[src/rtl/load_store_unit.sv]
// Load/store unit: IDLE/READ/WRITE/RESP sequencer between a core request port and a byte-addressed memory.
// Optional macro LSU_MISALIGN_TRAP_EN turns misaligned halfword/word accesses into errors.
module load_store_unit #(
    parameter int ADDR_LIMIT = 1024
) (
    input  logic        clk,
    input  logic        resetn,
    input  logic        req_valid,
    output logic        req_ready,
    input  logic        req_write,
    input  logic [1:0]  req_size,
    input  logic        req_unsigned,
    input  logic [31:0] req_addr,
    input  logic [31:0] req_wdata,
    output logic        rsp_valid,
    output logic [31:0] rsp_rdata,
    output logic        rsp_err,
    output logic [31:0] mem_addr,
    output logic [31:0] mem_wdata,
    output logic        mem_we,
    output logic        mem_re,
    input  logic [31:0] mem_rdata
);

    typedef enum logic [1:0] {
        IDLE  = 2'd0,
        READ  = 2'd1,
        WRITE = 2'd2,
        RESP  = 2'd3
    } state_t;

    state_t state;
    state_t next_state;

    logic        write_q;
    logic [1:0]  size_q;
    logic        unsigned_q;
    logic [31:0] addr_q;
    logic [31:0] wdata_q;
    logic        err_q;
    logic [31:0] rdata_q;

    logic [2:0]  access_bytes;
    logic [32:0] end_addr;
    logic        misaligned;
    logic        req_error;
    logic        accept;
    logic [31:0] load_data;

    always_comb begin
        case (req_size)
            2'b00:   access_bytes = 3'd1;
            2'b01:   access_bytes = 3'd2;
            default: access_bytes = 3'd4;
        endcase
    end

    // Computed in 33 bits so an address near 2^32 cannot wrap below the limit.
    assign end_addr = {1'b0, req_addr} + {30'b0, access_bytes};

`ifdef LSU_MISALIGN_TRAP_EN
    assign misaligned = ((req_size == 2'b01) && req_addr[0]) ||
                        ((req_size == 2'b10) && (req_addr[1:0] != 2'b00));
`else
    assign misaligned = 1'b0;
`endif

    assign req_error = (req_size == 2'b11) || (end_addr > 33'(ADDR_LIMIT)) || misaligned;
    assign accept    = req_valid && (state == IDLE);

    always_ff @(posedge clk) begin
        if (!resetn) begin
            state <= IDLE;
        end else begin
            state <= next_state;
        end
    end

    always_ff @(posedge clk) begin
        if (!resetn) begin
            write_q    <= 1'b0;
            size_q     <= 2'b00;
            unsigned_q <= 1'b0;
            addr_q     <= 32'h0;
            wdata_q    <= 32'h0;
            err_q      <= 1'b0;
            rdata_q    <= 32'h0;
        end else begin
            if (accept) begin
                write_q    <= req_write;
                size_q     <= req_size;
                unsigned_q <= req_unsigned;
                addr_q     <= req_addr;
                wdata_q    <= req_wdata;
                err_q      <= req_error;
            end
            if (state == READ) begin
                rdata_q <= mem_rdata;
            end
        end
    end

    always_comb begin
        case (size_q)
            2'b00:   load_data = unsigned_q ? {24'h0, rdata_q[7:0]}
                                            : {{24{rdata_q[7]}}, rdata_q[7:0]};
            2'b01:   load_data = unsigned_q ? {16'h0, rdata_q[15:0]}
                                            : {{16{rdata_q[15]}}, rdata_q[15:0]};
            default: load_data = rdata_q;
        endcase
    end

    always_comb begin
        next_state = state;
        case (state)
            IDLE: begin
                if (req_valid) begin
                    if (req_error) begin
                        next_state = RESP;
                    end else if (!req_write || (req_size != 2'b10)) begin
                        next_state = READ;
                    end else begin
                        next_state = WRITE;
                    end
                end
            end
            READ:    next_state = write_q ? WRITE : RESP;
            WRITE:   next_state = RESP;
            RESP:    next_state = IDLE;
            default: next_state = IDLE;
        endcase
    end

    always_comb begin
        req_ready = 1'b0;
        rsp_valid = 1'b0;
        rsp_rdata = 32'h0;
        rsp_err   = 1'b0;
        mem_addr  = 32'h0;
        mem_wdata = 32'h0;
        mem_we    = 1'b0;
        mem_re    = 1'b0;
        case (state)
            IDLE: req_ready = 1'b1;
            READ: begin
                mem_re   = 1'b1;
                mem_addr = addr_q;
            end
            WRITE: begin
                // Gated by resetn so a reset edge landing in WRITE cannot commit the store.
                mem_we   = resetn;
                mem_addr = addr_q;
                case (size_q)
                    2'b00:   mem_wdata = {rdata_q[31:8], wdata_q[7:0]};
                    2'b01:   mem_wdata = {rdata_q[31:16], wdata_q[15:0]};
                    default: mem_wdata = wdata_q;
                endcase
            end
            RESP: begin
                rsp_valid = 1'b1;
                rsp_err   = err_q;
                if (!err_q && !write_q) begin
                    rsp_rdata = load_data;
                end
            end
            default: ;
        endcase
    end

endmodule

[config.mk]
export PLATFORM = ihp-sg13g2
export DESIGN_NAME = load_store_unit
export DESIGN_NICKNAME = d
export VERILOG_FILES = /design/src/rtl/load_store_unit.sv
export SDC_FILE = /design/constraint.sdc
export NUM_CORES = 1
export LEC_CHECK = 0
export BUFFER_PORTS_ARGS = -buffer_cell sg13g2_buf_2
export CORE_ASPECT_RATIO = 1.4
export CORE_MARGIN = 22
export CORE_UTILIZATION = 53
export CTS_BUF_LIST = sg13g2_buf_8
export CTS_CLUSTER_SIZE = 6
export DETAILED_ROUTE_END_ITERATION = 6
export PLACE_DENSITY = 0.92
export RECOVER_POWER = 50
export REMOVE_ABC_BUFFERS = 1
export SYNTH_ARGS = -nofsm -noshare
export SYNTH_HDL_FRONTEND = slang
export SYNTH_SLANG_ARGS = --single-unit
[constraint.sdc]
create_clock -name clk -period 1.93 [get_ports clk]
set_input_delay 0.4825 -clock clk [delete_from_list [all_inputs] [get_ports clk]]
set_output_delay 0.4825 -clock clk [all_outputs]
set_load 0.03 [all_outputs]
[ihp-sg13g2_excerpts/config.mk]
# Excerpt of ihp-sg13g2/config.mk
# The design's config.mk overrides what is set with ?=.
export DONT_USE_CELLS += \
sg13g2_lgcp_1 \
sg13g2_sighold \
sg13g2_slgcp_1 \
sg13g2_dfrbp_2
export IO_PLACER_V ?= Metal2
export IO_PLACER_H ?= Metal3
export CORE_MARGIN ?= 17.5
export PLACE_DENSITY ?= 0.65
export MIN_ROUTING_LAYER    ?= Metal2
export MAX_ROUTING_LAYER    ?= Metal5
[ihp-sg13g2_excerpts/tech.lef]
# Excerpt of ihp-sg13g2/lef/sg13g2_tech.lef
LAYER Metal1
  TYPE ROUTING ;
  DIRECTION HORIZONTAL ;
  PITCH 0.42 ;
  WIDTH 0.16 ;
END Metal1
LAYER Metal2
  TYPE ROUTING ;
  DIRECTION VERTICAL ;
  PITCH 0.48 ;
  WIDTH 0.20 ;
END Metal2
LAYER Metal3
  TYPE ROUTING ;
  DIRECTION HORIZONTAL ;
  PITCH 0.42 ;
  WIDTH 0.20 ;
END Metal3
LAYER Metal4
  TYPE ROUTING ;
  DIRECTION VERTICAL ;
  PITCH 0.48 ;
  WIDTH 0.20 ;
END Metal4
LAYER Metal5
  TYPE ROUTING ;
  DIRECTION HORIZONTAL ;
  PITCH 0.42 ;
  WIDTH 0.20 ;
END Metal5
# Excerpt of ihp-sg13g2/lef/sg13g2_stdcell.lef
SITE CoreSite
  CLASS CORE ;
  SIZE 0.48 BY 3.78 ;
END CoreSite
[ihp-sg13g2_excerpts/setRC.tcl]
# Excerpt of ihp-sg13g2/setRC.tcl
# kohm/um and pF/um, for estimates until the routed wires are extracted.
set_layer_rc -layer Metal2 -resistance 2.53519E-03 -capacitance 1.69121E-04
set_layer_rc -layer Metal3 -resistance 1.54329E-03 -capacitance 1.82832E-04
set_layer_rc -layer Metal4 -resistance 6.31424E-04 -capacitance 1.66454E-04
set_layer_rc -layer Metal5 -resistance 6.84051E-04 -capacitance 8.57431E-05
set_wire_rc -signal -resistance 2.07259E-03 -capacitance 1.73072E-04
set_wire_rc -clock -resistance 2.48603E-03 -capacitance 1.44812E-04
[ihp-sg13g2_excerpts/cells.lib]
/* An excerpt, not the whole library; the values are those that the flow read. Cells: for some kinds
   of gate, the type with the most instances after synthesis (run 1). It also covers part of the
   worst setup path after layout (run 1). Delay tables are given for some arcs of that path, cut to
   the rows and columns near its slews and loads. Of an arc's conditions, only those that set its
   delay on the path are kept. Everything else is left out. */
/* ihp-sg13g2/lib/sg13g2_stdcell_typ_1p20V_25C.lib */
library (sg13g2_stdcell_typ_1p20V_25C) {
  delay_model : table_lookup;
  capacitive_load_unit (1,pf);
  leakage_power_unit : "1pW";
  time_unit : "1ns";
  voltage_unit : "1V";
  nom_temperature : 25;
  nom_voltage : 1.2;
  operating_conditions (sg13g2_stdcell_typ_1p20V_25C) {
    process : 1;
    temperature : 25;
    voltage : 1.2;
  }
  lu_table_template (TIMING_DELAY_7x7ds1) {
    variable_1 : input_net_transition;
    variable_2 : total_output_net_capacitance;
  }
  cell (sg13g2_a21oi_1) {
    area : 9.072;
    cell_leakage_power : 114.477;
    pin (Y) {
      direction : "output";
      function : "!((A1*A2)+B1)";
      max_capacitance : 0.3;
      timing () {
        related_pin : "B1";
        timing_sense : negative_unate;
        timing_type : combinational;
        when : "(A1 * !A2)";
        cell_rise (TIMING_DELAY_7x7ds1) {
          index_1 ("0.0966, 0.174");
          index_2 ("0.001, 0.0234, 0.039");
          values ( \
            "0.0714742, 0.213119, 0.303945", \
            "0.0880628, 0.246723, 0.338496" \
          );
        }
      }
    }
    pin (A1) {
      direction : "input";
      capacitance : 0.00301392;
    }
    pin (A2) {
      direction : "input";
      capacitance : 0.00304949;
    }
    pin (B1) {
      direction : "input";
      capacitance : 0.00287829;
    }
  }
  cell (sg13g2_and2_1) {
    area : 9.072;
    cell_leakage_power : 137.61;
    pin (X) {
      direction : "output";
      function : "(A*B)";
      max_capacitance : 0.3;
    }
    pin (A) {
      direction : "input";
      capacitance : 0.00254256;
    }
    pin (B) {
      direction : "input";
      capacitance : 0.00253612;
    }
  }
  cell (sg13g2_buf_1) {
    area : 7.2576;
    cell_leakage_power : 110.317;
    pin (X) {
      direction : "output";
      function : "A";
      max_capacitance : 0.3;
      timing () {
        related_pin : "A";
        timing_sense : positive_unate;
        timing_type : combinational;
        cell_fall (TIMING_DELAY_7x7ds1) {
          index_1 ("0.0966, 0.174");
          index_2 ("0.001, 0.0234, 0.039, 0.0648");
          values ( \
            "0.0854813, 0.142136, 0.177085, 0.234525", \
            "0.105421, 0.163464, 0.198522, 0.256115" \
          );
        }
      }
    }
    pin (A) {
      direction : "input";
      capacitance : 0.00226339;
    }
  }
  cell (sg13g2_buf_2) {
    area : 9.072;
    pin (X) {
      direction : "output";
      function : "A";
      max_capacitance : 0.6;
      timing () {
        related_pin : "A";
        timing_sense : positive_unate;
        timing_type : combinational;
        cell_rise (TIMING_DELAY_7x7ds1) {
          index_1 ("0.0186, 0.0966");
          index_2 ("0.001, 0.0468");
          values ( \
            "0.0560683, 0.126202", \
            "0.0935084, 0.164723" \
          );
        }
      }
    }
    pin (A) {
      direction : "input";
      capacitance : 0.00261926;
    }
  }
  cell (sg13g2_dfrbpq_1) {
    area : 48.9888;
    cell_leakage_power : 510.516;
    pin (Q) {
      direction : "output";
      function : "IQ";
      max_capacitance : 0.3;
      timing () {
        related_pin : "CLK";
        timing_sense : non_unate;
        timing_type : rising_edge;
        cell_fall (TIMING_DELAY_7x7ds1) {
          index_1 ("0.0186, 0.0966");
          index_2 ("0.001, 0.0234, 0.039");
          values ( \
            "0.154285, 0.209118, 0.243731", \
            "0.191894, 0.246853, 0.281603" \
          );
        }
      }
    }
    pin (CLK) {
      direction : "input";
      capacitance : 0.00276968;
    }
    pin (D) {
      direction : "input";
      capacitance : 0.00141962;
    }
    pin (RESET_B) {
      direction : "input";
      capacitance : 0.00508666;
    }
    ff (IQ,IQN) {
      clear : "RESET_B'";
      clocked_on : "CLK";
      next_state : "D";
    }
  }
  cell (sg13g2_nand2_1) {
    area : 7.2576;
    cell_leakage_power : 81.2456;
    pin (Y) {
      direction : "output";
      function : "!(A*B)";
      max_capacitance : 0.3;
    }
    pin (A) {
      direction : "input";
      capacitance : 0.00288593;
    }
    pin (B) {
      direction : "input";
      capacitance : 0.00297812;
    }
  }
  cell (sg13g2_nand2b_2) {
    area : 14.5152;
    pin (Y) {
      direction : "output";
      function : "!(!A_N*B)";
      max_capacitance : 0.6;
      timing () {
        related_pin : "A_N";
        timing_sense : positive_unate;
        timing_type : combinational;
        cell_fall (TIMING_DELAY_7x7ds1) {
          index_1 ("0.0186, 0.0966");
          index_2 ("0.001, 0.0468, 0.078");
          values ( \
            "0.0842136, 0.188233, 0.254974", \
            "0.122387, 0.226631, 0.293458" \
          );
        }
      }
    }
    pin (A_N) {
      direction : "input";
      capacitance : 0.00219968;
    }
    pin (B) {
      direction : "input";
      capacitance : 0.00561566;
    }
  }
}
## Word-level counts from Yosys, hierarchy flattened

Cells that the tools add are included.

| storage, ports and cells | value |
|---|---|
| logic and storage cells | 48 |
| register bits | 103 |

| operators by class | value |
|---|---|
| reductions and logical operators | 11 |
| $add $sub $neg | 1 |
| magnitude comparators | 1 |
| eq/ne operators | 8 |
| muxes and demuxes | 19 |

Operators by type and width:

| kind | count |
|---|---|
| $mux W32 | 6 |
| $pmux W32 S2 | 2 |
| $add A32 B3 Y33 | 1 |
| $gt A33 B11 Y1 const B | 1 |
| $pmux W2 S4 | 1 |
| $eq A2 B1 Y1 const B | 3 |
| $eq A2 B2 Y1 const B | 3 |
| $logic_not A2 Y1 | 3 |
| $mux W1 | 6 |
| $mux W2 | 3 |
| $pmux W3 S2 | 1 |
| $ne A2 B2 Y1 const B | 2 |
| $logic_not A1 Y1 | 3 |
| $logic_and A1 B1 Y1 | 2 |
| $logic_or A1 B1 Y1 | 2 |
| $reduce_or A2 Y1 | 1 |

## Depth between registers and ports, before layout

Gate-level depths: netlist (run 1).

| depth | value |
|---|---|
| word-level depth | 8 |
| mapped depth | 9 |
| gate-level depth less buffers | 6 |

## Least setup slack after synthesis (run 1)

No wires, ideal clock.

| path | value |
|---|---|
| path type | input -> register |
| start point | in req_addr[7] |
| end point | reg state[0] |
| path slack | 0.386 ns |
| setup time | 0.137 ns |
| stages on the path | 7 |
| arrival time | 1.407 ns |
| path through | and4_1 -> and4_1 -> buf_1 -> nand3_1 -> mux2_2 -> nor4_1 -> a221oi_1 |

| between the ends | value |
|---|---|
| word-level cells in the longest chain between the ends | 6 |

Ends and longest elaborated chain:

| what | line | source |
|---|---|---|
| from (decl) | 13 | `input logic [31:0] req_addr,` |
| $add A32 B3 Y33 | 59 | `assign end_addr = {1'b0, req_addr} + {30'b0, access_bytes};` |
| $gt A33 B11 Y1 | 68 | `assign req_error = (req_size == 2'b11) \|\| (end_addr > 33'(ADDR_LIMIT)) \|\| misaligned;` |
| $logic_or A1 B1 Y1 | 68 |  |
| $mux W2 | 118 | `if (req_error) begin` |
| $mux W2 | 117 | `if (req_valid) begin` |
| $pmux W2 S4 | 115 | `case (state)` |
| to (signal assigned) | 75 | `state <= next_state;` |
| to (decl) | 32 | `state_t state;` |

No other way between the ends. The select of a mux whose other input is x is not followed.
A chain may end at the register's enable or synchronous reset.

## Worst setup path in the final report (run 1)

| path | value |
|---|---|
| start point | reg state[0] |
| end point | out mem_wdata[11] |

| between the ends | value |
|---|---|
| word-level cells in the longest chain between the ends | 2 |

Ends and longest elaborated chain:

| what | line | source |
|---|---|---|
| $eq A2 B2 Y1 | 143 | `case (state)` |
| $mux W32 | 143 |  |
| to (decl) | 19 | `output logic [31:0] mem_wdata,` |

No other way between the ends.

## Cells and area after synthesis (run 1), for the excerpt's cell types

Instances and area:

| cell type | count | total area (um^2) |
|---|---|---|
| nand2_1 | 165 | 1197.5 |
| a21oi_1 | 153 | 1388.0 |
| dfrbpq_1 | 103 | 5045.8 |
| buf_1 | 66 | 479.0 |
| and2_1 | 48 | 435.5 |
| buf_2 | 3 | 27.2 |
| nand2b_2 | 1 | 14.5 |
| other types (21) | 202 | 1944.9 |
| total | 741 | 10532.4 |

## Worst setup path after layout (run 1), arc by arc

Extracted parasitics: loads include the wires, and delays are computed at the effective capacitance, not at the whole load.

| start of the path | value |
|---|---|
| path type | register -> output |
| launch clock arrival | 0.2316 ns |

Arc by arc:

| cell type | timing arc | edges | wire delay to the input (ns) | input transition (ns) | output load (pF) | arc delay (ns) | output arrival (ns) |
|---|---|---|---|---|---|---|---|
| dfrbpq_1 | CLK to Q | rise to fall | 0.0000 | 0.0337 | 0.0249 | 0.2198 | 0.4514 |
| nand2b_2 | A_N to Y | fall to fall | 0.0001 | 0.0822 | 0.0349 | 0.1921 | 0.6436 |
| buf_1 | A to X | fall to fall | 0.0003 | 0.1297 | 0.0473 | 0.2040 | 0.8479 |
| buf_1 | A to X | fall to fall | 0.0003 | 0.1514 | 0.0389 | 0.1918 | 1.0400 |
| a21oi_1 | B1 to Y | fall to rise | 0.0004 | 0.1260 | 0.0061 | 0.1113 | 1.1518 |
| buf_2 | A to X | rise to rise | 0.0001 | 0.0901 | 0.0330 | 0.1397 | 1.2916 |

| at the end point | value |
|---|---|
| arrival time | 1.2921 ns |
| required time | 1.4475 ns |
| path slack | 0.1554 ns |

==> results of run 1 <==
## sequential cells by signal, summed over array words and instances (netlist names)
| register | flops |
|---|---|
| write_q | 1 |
| addr_q | 32 |
| wdata_q | 32 |
| unsigned_q | 1 |
| size_q | 2 |
| err_q | 1 |
| state | 2 |
| rdata_q | 32 |
## routing by layer
metal / wire length (µm) / part of all wire (%)
Metal2: 15100 / 56
Metal5: 0 / 0
Metal3: 10700 / 39
Metal4: 1360 / 5.0
## placed cells by master, fill, tap and decap left out, types with 3 or more instances in the layout
cell type    n
a22oi_1      4
and2_1      48
buf_2      201
nor2b_1      7
nor4_1       9
buf_1       91
and4_1       4
nand3_1     73
inv_1       13
nand2b_1    55
nor2_1      14
nand4_1      7
or2_1        3
a21oi_1    153
nor3_1       5
buf_8       17
dfrbpq_1   103
o21ai_1      3
tiehi      103
nand2_1    164
## final cells by class
type	count	area, µm²
flip-flops and latches	103	5050
fillers	1012	5680
multi-input cells	563	4920
inverters	4	21.8
tie cells	103	748
clock buffers	17	401
repair buffers	292	2480
clock inverters	9	49.0
## worst min path at each step
stage                             start                  endpoint  slack [ns]  depth (start not counted)
2_1_floorplan    addr_q[0]$_SDFFE_PN0P_    addr_q[0]$_SDFFE_PN0P_        0.28                          2
3_3_place_gp    addr_q[15]$_SDFFE_PN0P_   addr_q[15]$_SDFFE_PN0P_        0.29                          2
3_5_place_dp   wdata_q[25]$_SDFFE_PN0P_  wdata_q[25]$_SDFFE_PN0P_        0.29                          2
4_1_cts        wdata_q[25]$_SDFFE_PN0P_  wdata_q[25]$_SDFFE_PN0P_        0.30                          2
5_1_grt         addr_q[13]$_SDFFE_PN0P_   addr_q[13]$_SDFFE_PN0P_        0.31                          2
6_report       wdata_q[25]$_SDFFE_PN0P_  wdata_q[25]$_SDFFE_PN0P_        0.30                          2
## repair_timing
action                     in CTS  in global routing
setup endpoints to repair       0                 25
resized for setup               0                  4
setup buffers                   0                  0
## logic make-up (layout without fill, tap and decap cells)
kind of cell | count (synthesis) | count (layout)
simple gates | 398 | 398
other cells | 1 | 103
buf+inv | 74 | 322
compound gates | 163 | 163
mux | 2 | 2
flops | 103 | 103
## metrics by stage
step,area (µm²),setup slack (ns)
5_1_grt,13700,0.0227
6_report,13700,0.155
4_1_cts,13700,0.0529
2_1_floorplan,10700,-1.86
3_5_place_dp,13200,0.225
3_3_place_gp,13200,0.244
## worst max-delay path, stage by stage, from the launching register on
cell      delay [ns]
dfrbpq_1        0.22
nand2b_2        0.19
buf_1           0.20
buf_1           0.19
a21oi_1         0.11
buf_2           0.14
## where the power goes
part	internal [W]	total (W)	switching (W)
logic	0.000255	0.000677	0.000422
clock network	0.000657	0.00119	0.000530
registers	0.00306	0.00312	0.0000540
==> results.txt, run 1 <==
* Metal2 usage: 29.5%
- The max-slew violation count is 0.
* Total clock buffers created by CTS: 17
- The flow ran to the end, but the final reports show violations.
- The final layout contains 1187 nets.
- Post-route DRC violation count: 0
- At the end of routability-driven placement, the weighted congestion stood at 0.565.
- Flip-flop and latch count after synthesis: 103
- The cell count after synthesis came out at 741.
- Count of buffers inserted at the top-level ports: 203
- Dividing the detail-routed via count by the number of cells gives 5.63.
- Among all cell types in the netlist, the one instantiated most often is nand2_1.
- Avg Synthesized Cell Area: 14.2 µm²
- Among all flip-flop cells after synthesis, the most frequent one is dfrbpq_1.
- The post-route netlist has 20.5% of its cells at a drive strength greater than 1.
- Setup slack on the worst reg-to-reg path comes out at 0.41 ns.
* Setup TNS Final: 0 ns
- Final std cells w/o fill: 1091
- From bottom edge to top edge, the die measures 211 µm.
- Dividing the final minimum period by the clock period gives 91.9%.
* Critical path data arrival time: 1.29 ns
- The floorplan has 43 rows.
- The tree is rooted in a buf_8.
- Number of setup violations in the final report: 0
- The most critical setup path has its startpoint at state[0]$_SDFFE_PN0P_.
- In this run the standard cell core region covers 0.0193 mm².
- The checks that failed: max-fanout violations.
* Number of hold violations in the final report: 0
- CTS built an H-tree with a depth of 4.
- The via count of the first global-routing pass was 5944.
* Quantity of hold-fixing buffers added after cts: 0
- Buffer levels on the longest clock path: 2
* Die width: 163 µm
- Area of the die: 0.0344 mm²
- Commonest cells post-synth: nand2_1 (165), a21oi_1 (153), dfrbpq_1 (103)
- The worst setup path is captured at a primary output.
* Synth unique cells: 28
- Worst VDD drop: 0.00538 V
- Type of the most critical hold path: reg -> reg
- Launch point of the worst reg-to-reg path: state[1]$_SDFFE_PN0P_
- Across the run, the number of max-cap violations was 0.
* Cell taking the most area after synthesis: dfrbpq_1
- Count of cells along the worst register-to-register path: 6
- Across all hold checks on the routed design, the worst slack comes to 0.295 ns.
- Entering global routing, the biggest net connects 17 pins.
* Transition at the pin with the smallest max-transition slack: 0.390 ns
- Peak Freq: 564 MHz
- Final Skew: 0.00278 ns
- Type of element launching the critical path: register
* Pleak: 409 nW
* Synthesized-area fraction occupied by ao, oa, aoi and oai cells: 14.2%
- CTS sink count: 103
- Of the total synthesized cell area, the portion taken by AND, OR, NAND and NOR gates is 32.0%.
- Summing the areas of all xor and xnor instances in the mapped netlist gives 0% of the synthesized area.
- The synthesized design devotes to its leading area cell type 47.9% of total area.
* Effective utilization at floorplan: 54.4%
* Type of the worst setup path: reg -> out
- Max-slew headroom at the worst pin: 84.5%
- The initial antenna violation count is 0.
- Count of vias placed by the detailed router: 6137
- After global routing the overflow that remains totals 0.
* Pins over their fanout limit: 1
* Ports: 204
- By area, the combinational part of the netlist is dominated by simple AND/OR/NAND/NOR gates.
- 0 antenna diodes ended up in the layout.
- Clock tree from TritonCTS: built
- Proportion of synthesized chip area in sequential cells: 47.9%
* End of the worst register-to-register path: addr_q[23]$_SDFFE_PN0P_
- The pre-antenna-repair detailed-routing pass consisted of 5 iterations.
- For the worst-skew pair, the clock arrives at the later sink with an insertion delay of 0.23 ns.
- Total power draw: 0.00498 W
- For this run, global-route usage on Metal3 was measured as 14.2%.
* Total routing resource utilization after global routing: 10.6%
- By area the synthesized netlist is led by dfrbpq_1 (48%), a21oi_1 (13%), nand2_1 (11%).
* Final routed wire length divided by cell count: 24.9 µm
- Routed wire length: 27.2 mm
* Most Crowded Layer GR: Metal2
- P per Cell Area: 364 mW/mm²
- Along the worst path, the maximum fanout reaches 8.
- The number of placed instances, taps included, is 1065.
- Number of nets still failing antenna checks after routing: 0
- The HPWL after detailed placement is 22.4 mm.
- For this run, the share of the core covered by cells in the final layout is 70.6%.
- Initial DRC Count: 386
* Cell area after synthesis: 0.0105 mm²
* Critical path destination: mem_wdata[11]
- For this run, the number of Yosys warnings is 1.
- The clock period could shrink to 1.77 ns.
- Area added between synthesis and finish: 29.8%
- RSZ-0062 raised after global routing: false
* Endpoint required time on the critical path: 1.45 ns
- Metal4 Usage GRT: 0.496%
- Tapcells: 0
* Mux share of post-synthesis cell area: 0.362%
- Wire length of the first global-routing pass: 41.1 mm
* Clock edge transition at the registers on the reported setup and hold paths: 0.03 ns
(Power assumes the default switching activity.)
==> run 2: changes to the inputs <==
--- a/config.mk
+++ b/config.mk
@@ -8,11 +8,11 @@
 export BUFFER_PORTS_ARGS = -buffer_cell sg13g2_buf_2
 export CORE_ASPECT_RATIO = 1.4
 export CORE_MARGIN = 22
-export CORE_UTILIZATION = 53
+export CORE_UTILIZATION = 48
 export CTS_BUF_LIST = sg13g2_buf_8
 export CTS_CLUSTER_SIZE = 6
 export DETAILED_ROUTE_END_ITERATION = 6
-export PLACE_DENSITY = 0.92
+export PLACE_DENSITY = 0.88
 export RECOVER_POWER = 50
 export REMOVE_ABC_BUFFERS = 1
 export SYNTH_ARGS = -nofsm -noshare
==> constraint.sdc (replaced) <==
create_clock -name clk -period 1.5 [get_ports clk]
set_input_delay 0.375 -clock clk [delete_from_list [all_inputs] [get_ports clk]]
set_output_delay 0.375 -clock clk [all_outputs]
set_load 0.03 [all_outputs]
==> results.txt, run 2 (synthesis gave the netlist of run 1 again) <==
* Number of violations of the max-capacitance limit: 0 (unchanged)
- The number of violations reported at the end of detailed-routing iteration 0 is 356 (-7.8%).
- The largest registers in the layout are addr_q x32, rdata_q x32, wdata_q x32.
* Clock tree from TritonCTS: built
- Metal2 usage: 27.0% (-2.5 points)
- The worst-case vdd ir drop was 0.00853 V (+58%).
- The smallest clock period supported by the final layout is computed as 1.50 ns.
- The worst hold path belongs to the class reg -> reg.
* Status: complete, but fails checks
* Quantity of hold-fixing buffers added after cts: 0 (unchanged)
- Post-route core utilization: 68.7% (-1.9 points)
- Number of antenna violations at the first check in global routing: 0 (unchanged)
- The cell area after placement is 0.0133 mm² (+1.0%).
- The number of CTS-inserted buffers came to 17 (unchanged).
- Setup repair after global routing could not meet its margin everywhere.
- The max-slew violation count is 0 (unchanged).
* Final Skew: 0.00270 ns (-0.0000784 ns)
* Endpoint required time on the critical path: 1.12 ns (-0.33 ns)
* Type of the worst setup path: reg -> out
- The power density normalized to cell area was 444 mW/mm² (+22%).
- The leakage power total was 524 nW (+28%).
- The remaining max-slew budget at the tightest pin was 91.8% (+7.4 points).
- The global routing usage on Metal4 is 0.328% (-0.17 points).
* Ports: 204 (unchanged)
- Count of vias placed by the detailed router: 6163 (+0.42%)
- Number of setup violations in the final report: 0 (unchanged)
- The effective utilization at floorplan came to 48.5% (-5.9 points).
- The clock sink total was 103 (unchanged).
- The via count of the first global-routing pass came to 6010 (+1.1%).
- Total routing resource utilization after global routing: 10.0% (-0.62 points)
- The die boundary width was 169 µm (+3.7%).
- The layer flagged by global routing as most heavily used is Metal2.
* Row cnt: 46 (+7.0%)
- Compared with the post-synthesis result, the final layout area differs by 41.6%.
- CTS Root Cell: buf_8
* Diode count: 0 (unchanged)
* Maximum level of the CTS H-tree: 4 (unchanged)
- The number of cells on the worst hold path came to 2 (unchanged).
* Largest net degree at the start of global routing: 17 (unchanged)
- The checks that failed: max-fanout violations.
- Count of cells along the worst register-to-register path: 7 (+1)
- The total non-filler cell area in the finished layout came to 0.0149 mm² (+9.2%).
- Count of buffers inserted at the top-level ports: 203 (unchanged)
- Peak Freq: 667 MHz
* Tapcells: 0 (unchanged)
* Transition at the pin with the smallest max-transition slack: 0.205 ns (-0.185 ns)
- Type of element launching the critical path: register
- The detailed-route wire length per cell was 25.5 µm (+2.3%).
- Overflow left after global routing: 0 (unchanged)
- Critical path data arrival time: 1.12 ns (-0.17 ns)
- Area of the core: 0.0217 mm² (+12%)
- Area of the die: 0.0371 mm² (+7.9%)
- Buffer levels on the longest clock path: 2 (unchanged)
- The sum of net half-perimeters after detailed placement is 22.8 mm (+1.8%).
* Crit share post-route: 100%
- The first-pass iteration count of the detailed router is 4 (-1).
* Max Fanout on Critical Path: 8 (unchanged)
* Most common cell after layout, fill and taps aside: buf_2
- Clock Latency Late Sink: 0.23 ns (about the same)
- The worst hold slack across all endpoints is 0.297 ns (+0.00129 ns).
- The number of nets at the end of the flow is 1214 (+2.3%).
- Fraction of final layout cells with drive strength greater than 1: 25.5% (+5.0 points)
* Crit end category: primary output
- Wire length of the first global-routing pass: 41.8 mm (+1.6%)
- The overall power came to 0.00662 W (+33%).
- The number of fillers in the final layout was 1083 (+7.0%).
- In the layout the commonest cells are buf_2 (169), nand2_1 (164), a21oi_1 (135).
* Clock edge transition at the registers on the reported setup and hold paths: 0.03 ns (about the same)
* Number of hold violations in the final report: 0 (unchanged)
- Post-route DRC violation count: 0 (unchanged)
* Post-DR vias/cell: 5.51 (-2.0%)
- Vertical extent of the die: 219 µm (+4.0%)
- Routed wire length: 28.5 mm (+4.8%)
- The max-fanout violation count was 1 (unchanged).
- The number of nets still failing antenna checks after routing came to 0 (unchanged).
- Global placer's final weighted congestion: 0.564 (-0.23%)
* Global routing Metal3 resource utilization: 14.1% (-0.034 points)
[run 2: through the flow]
step | instances | TNS, ns | setup WS (ns)
floorplan | 773 | -212.93 | -2.29
global placement | 1080 | -0.0194 | -0.0194
detailed placement | 1080 | -0.0347 | -0.0184
CTS | 1112 | -0.167 | -0.0213
global route | 1118 | -2.69 | -0.0792
finish | 1118 | 0 | 0.000699
[run 2: report_power, final]
group          switching [W]  internal [W]
Sequential         0.0000684       0.00394
Clock               0.000691      0.000845
Combinational       0.000584      0.000486
[run 2: final cells by class]
type | instances | area (µm²) | area share (%)
inverter | 4 | 21.8 | 0.146
timing repair buffer | 319 | 3610 | 24.2
multi-input combinational | 563 | 5040 | 33.8
tie | 103 | 748 | 5.01
clock inverter | 9 | 49.0 | 0.328
clock buffer | 17 | 401 | 2.69
sequential | 103 | 5050 | 33.9
[run 2: layer usage]
layer,part of all wire [%],wire length (µm),vias up
Metal4,4.3,1230,6
Metal3,40,11400,175
Metal5,0.091,26,-
Metal1,-,-,3219
Metal2,55,15800,2763
[run 2: worst max-delay path, stage by stage (launching register included)]
cell and delay (ns):
dfrbpq_2 0.19, nor2b_1 0.10, a21oi_1 0.04, or3_2 0.25
buf_8 0.13, a21oi_2 0.09, buf_8 0.10
[run 2: timing repair]
action                     4_1_cts  5_1_grt
setup endpoints to repair       74       92
setup buffers                    6        6
pin swaps                        2        8
resized for setup               80       79
[run 2: path summary, 6_finish.rpt]
check	slack [ns]	from	endpoint
max	0.0007	rdata_q[7]$_SDFFE_PN0P_	rsp_rdata[20]
min	0.30	wdata_q[4]$_SDFFE_PN0P_	wdata_q[4]$_SDFFE_PN0P_
max reg2reg	0.19	state[0]$_SDFFE_PN0P_	wdata_q[20]$_SDFFE_PN0P_
min reg2reg	0.30	wdata_q[4]$_SDFFE_PN0P_	wdata_q[4]$_SDFFE_PN0P_
==> run 3: changes to the inputs <==
--- a/config.mk
+++ b/config.mk
@@ -6,13 +6,14 @@
 export NUM_CORES = 1
 export LEC_CHECK = 0
 export BUFFER_PORTS_ARGS = -buffer_cell sg13g2_buf_2
+export CAP_MARGIN = 40
 export CORE_ASPECT_RATIO = 1.4
 export CORE_MARGIN = 22
-export CORE_UTILIZATION = 48
+export CORE_UTILIZATION = 33
 export CTS_BUF_LIST = sg13g2_buf_8
 export CTS_CLUSTER_SIZE = 6
 export DETAILED_ROUTE_END_ITERATION = 6
-export PLACE_DENSITY = 0.88
+export PLACE_DENSITY = 0.55
 export RECOVER_POWER = 50
 export REMOVE_ABC_BUFFERS = 1
 export SYNTH_ARGS = -nofsm -noshare
==> results.txt, run 3 (synthesis gave the netlist of run 1 again) <==
- Post-DR vias/cell: 5.35 (-3.0%)
* Setup TNS Final: 0 ns (unchanged)
* Ports: 204 (unchanged)
- Most used cell along the critical path: buf_8
- The overall via count from detail_route was 6052 (-1.8%).
* Number of nets still failing antenna checks after routing: 0 (unchanged)
- Post-route DRC violation count: 0 (unchanged)
- The top achievable clock speed is 679 MHz (+1.7%).
* Initial DRC Count: 250 (-30%)
- Crit share post-route: 98.2% (-1.7 points)
- The number of cell instances on the worst register-to-register path was 8 (+1).
- Launch point of the worst reg-to-reg path: state[1]$_SDFFE_PN0P_
- The max-fanout violation count came to 1 (unchanged).
- Number of setup violations in the final report: 0 (unchanged)
* CTS Root Cell: buf_8
- Most common cell after layout, fill and taps aside: nand2_1
* Pre-CTS setup slack: -0.0447 ns (-0.0263 ns)
* Tapcells: 0 (unchanged)
* Total routing resource utilization after global routing: 8.01% (-2.0 points)
- In this run the worst hold path is classified as reg -> reg.
* Vias in the first global route: 6225 (+3.6%)
- The flow ran to the end, but the final reports show violations.
- Critical path, cell by cell: nand2_2 -> or3_2 -> buf_8 -> buf_4 -> a21oi_2 -> buf_8
* Overflow left after global routing: 0 (unchanged)
* Post-route setup slack: 0.0263 ns (+0.0256 ns)
- Worst VDD drop: 0.00606 V (-29%)
- Total clock buffers created by CTS: 17 (unchanged)
* Critical path buffer and inverter count: 3 (+1)
- Quantity of hold-fixing buffers added after cts: 0 (unchanged)
* Maximum level of the CTS H-tree: 4 (unchanged)
* Final nets: 1228 (+1.2%)
- Area of the die: 0.0498 mm² (+34%)
- Row cnt: 55 (+20%)
- TritonCTS built the clock tree.
* Final Skew: 0.00329 ns (+0.000595 ns)
* Registers with the highest flip-flop counts: addr_q x32, rdata_q x32, wdata_q x32
- The max-slew violation count was 0 (unchanged).
- Critical path data arrival time: 1.10 ns (-0.02 ns)
- Launch instance of the worst min-delay path: wdata_q[26]$_SDFFE_PN0P_
- WHS Endpoint: wdata_q[26]$_SDFFE_PN0P_
- Area added between synthesis and finish: 47.5%
* Transition at the pin with the smallest max-transition slack: 0.207 ns (+0.00262 ns)
* Type of the worst setup path: reg -> out
- The detailed-route wire length per cell was 26.6 µm (+4.5%).
- Effective utilization at floorplan: 33.6% (-15 points)
- Largest net degree at the start of global routing: 17 (unchanged)
- The sum of net half-perimeters after detailed placement is 24.2 mm (+6.1%).
- The largest fanout on the critical path came to 7 (-1).
* Die width: 195 µm (+15%)
- Top delay family on crit path: buffers and inverters
* Diode count: 0 (unchanged)
- End of the worst register-to-register path: rdata_q[16]$_SDFFE_PN0P_
* Violations in the final reports: max-fanout violations
- The clock sink total was 103 (unchanged).
* Count of buffers inserted at the top-level ports: 203 (unchanged)
* Endpoint required time on the critical path: 1.12 ns (about the same)
- Max-slew headroom at the worst pin: 91.7% (-0.10 points)
* Crit end category: primary output
- Pleak: 1080 nW (+110%)
- Number of violations of the max-capacitance limit: 0 (unchanged)
- Setup slack of the most critical reg-to-reg path: 0.22 ns (+0.03 ns)
- Vertical extent of the die: 255 µm (+16%)
- The last weighted congestion value of the routability-driven placer is 0.550 (-2.4%).
- Post-layout minimum cycle time: 1.47 ns (-0.0256 ns)
- The final routed wirelength across all metal layers is 30.2 mm (+5.8%).
- The initial antenna violation count was 0 (unchanged).
- Buffer levels on the longest clock path: 2 (unchanged)
- The standard cell core area was 0.0313 mm² (+44%).
- For this design, the slowest cell found on the critical path is dfrbpq_2.
- The power density normalized to cell area is 432 mW/mm² (-2.6%).
- Most used cells in the layout excluding fill and tap cells: nand2_1 (164), buf_2 (159), a21oi_1 (115)
- Number of hold violations in the final report: 0 (unchanged)
* Max incr delay on CP: 0.22 ns (-0.03 ns)
- Wire length of the first global-routing pass: 44.5 mm (+6.6%)
* Length of the first detailed-routing pass in iterations: 6 (+2)
* RSZ-0062 raised after global routing: true
- STA classifies the critical path startpoint as a register.
- Clock Latency Late Sink: 0.24 ns (about the same)
- The clock-pin slew on the worst setup and hold paths is 0.03 ns (about the same).
- Worst hold stages: 2 (unchanged)
* Fraction of final layout cells with drive strength greater than 1: 28.8% (+3.3 points)
==> run 3: how the worst max path moves through the flow <==
stage / start / endpoint / slack (ns) / depth (start not counted)
floorplan: state[1]$_SDFFE_PN0P_ / err_q$_SDFFE_PN0P_ / -2.29 / 3
global placement: req_addr[7] / err_q$_SDFFE_PN0P_ / -0.007 / 7
detailed placement: req_addr[7] / state[0]$_SDFFE_PN0P_ / -0.04 / 7
CTS: rdata_q[7]$_SDFFE_PN0P_ / rsp_rdata[30] / -0.02 / 7
global route: state[1]$_SDFFE_PN0P_ / rsp_rdata[21] / -0.06 / 6
finish: state[1]$_SDFFE_PN0P_ / rsp_rdata[21] / 0.03 / 6
==> run 3: worst register-to-register path: stages (launching register included) <==
cell and delay [ns]:
dfrbpq_2 0.21, buf_2 0.09, nor2b_2 0.06, buf_2 0.13
buf_1 0.20, buf_1 0.13, buf_1 0.16, nand2b_1 0.11
a21oi_1 0.06
==> run 3: final cells by class <==
type,count,area [µm²]
tie,103,748
clock inverter,9,49.0
fill,1921,15800
multi-input combinational,563,5150
sequential,103,5050
inverter,4,21.8
timing repair buffer,333,4110
clock buffer,17,401
==> run 3: stage by stage <==
step	hold WS (ns)	util (%)	std cells	instance area, µm²	power, W
floorplan	0.277	-	773	10700	0.00453
global route	0.279	49.6	1132	15500	0.00699
detailed placement	0.290	43.1	1087	13500	0.00499
CTS	0.282	46.5	1121	14600	0.00664
global placement	0.286	43.1	1087	13500	0.00498
finish	0.297	49.6	1132	15500	0.00671
==> run 3: metal layers <==
metal	wire length (µm)	global-route usage [%]	up-vias
Metal3	12500	11.8	76
Metal5	7	0	-
Metal2	17200	21.3	2733
Metal1	-	-	3241
Metal4	511	0.134	2
==> run 3: power by group <==
group | switching, W | internal, W
Combinational | 0.000607 | 0.000531
Clock | 0.000720 | 0.000846
Sequential | 0.0000662 | 0.00394
==> run 3: repair_timing <==
item                                   CTS  global route
resized for setup                       85           137
setup buffers                            8            11
setup endpoints to repair               84            83
pin swaps                                2             5
endpoints found under the hold margin    0             0
gates cloned                             0             0
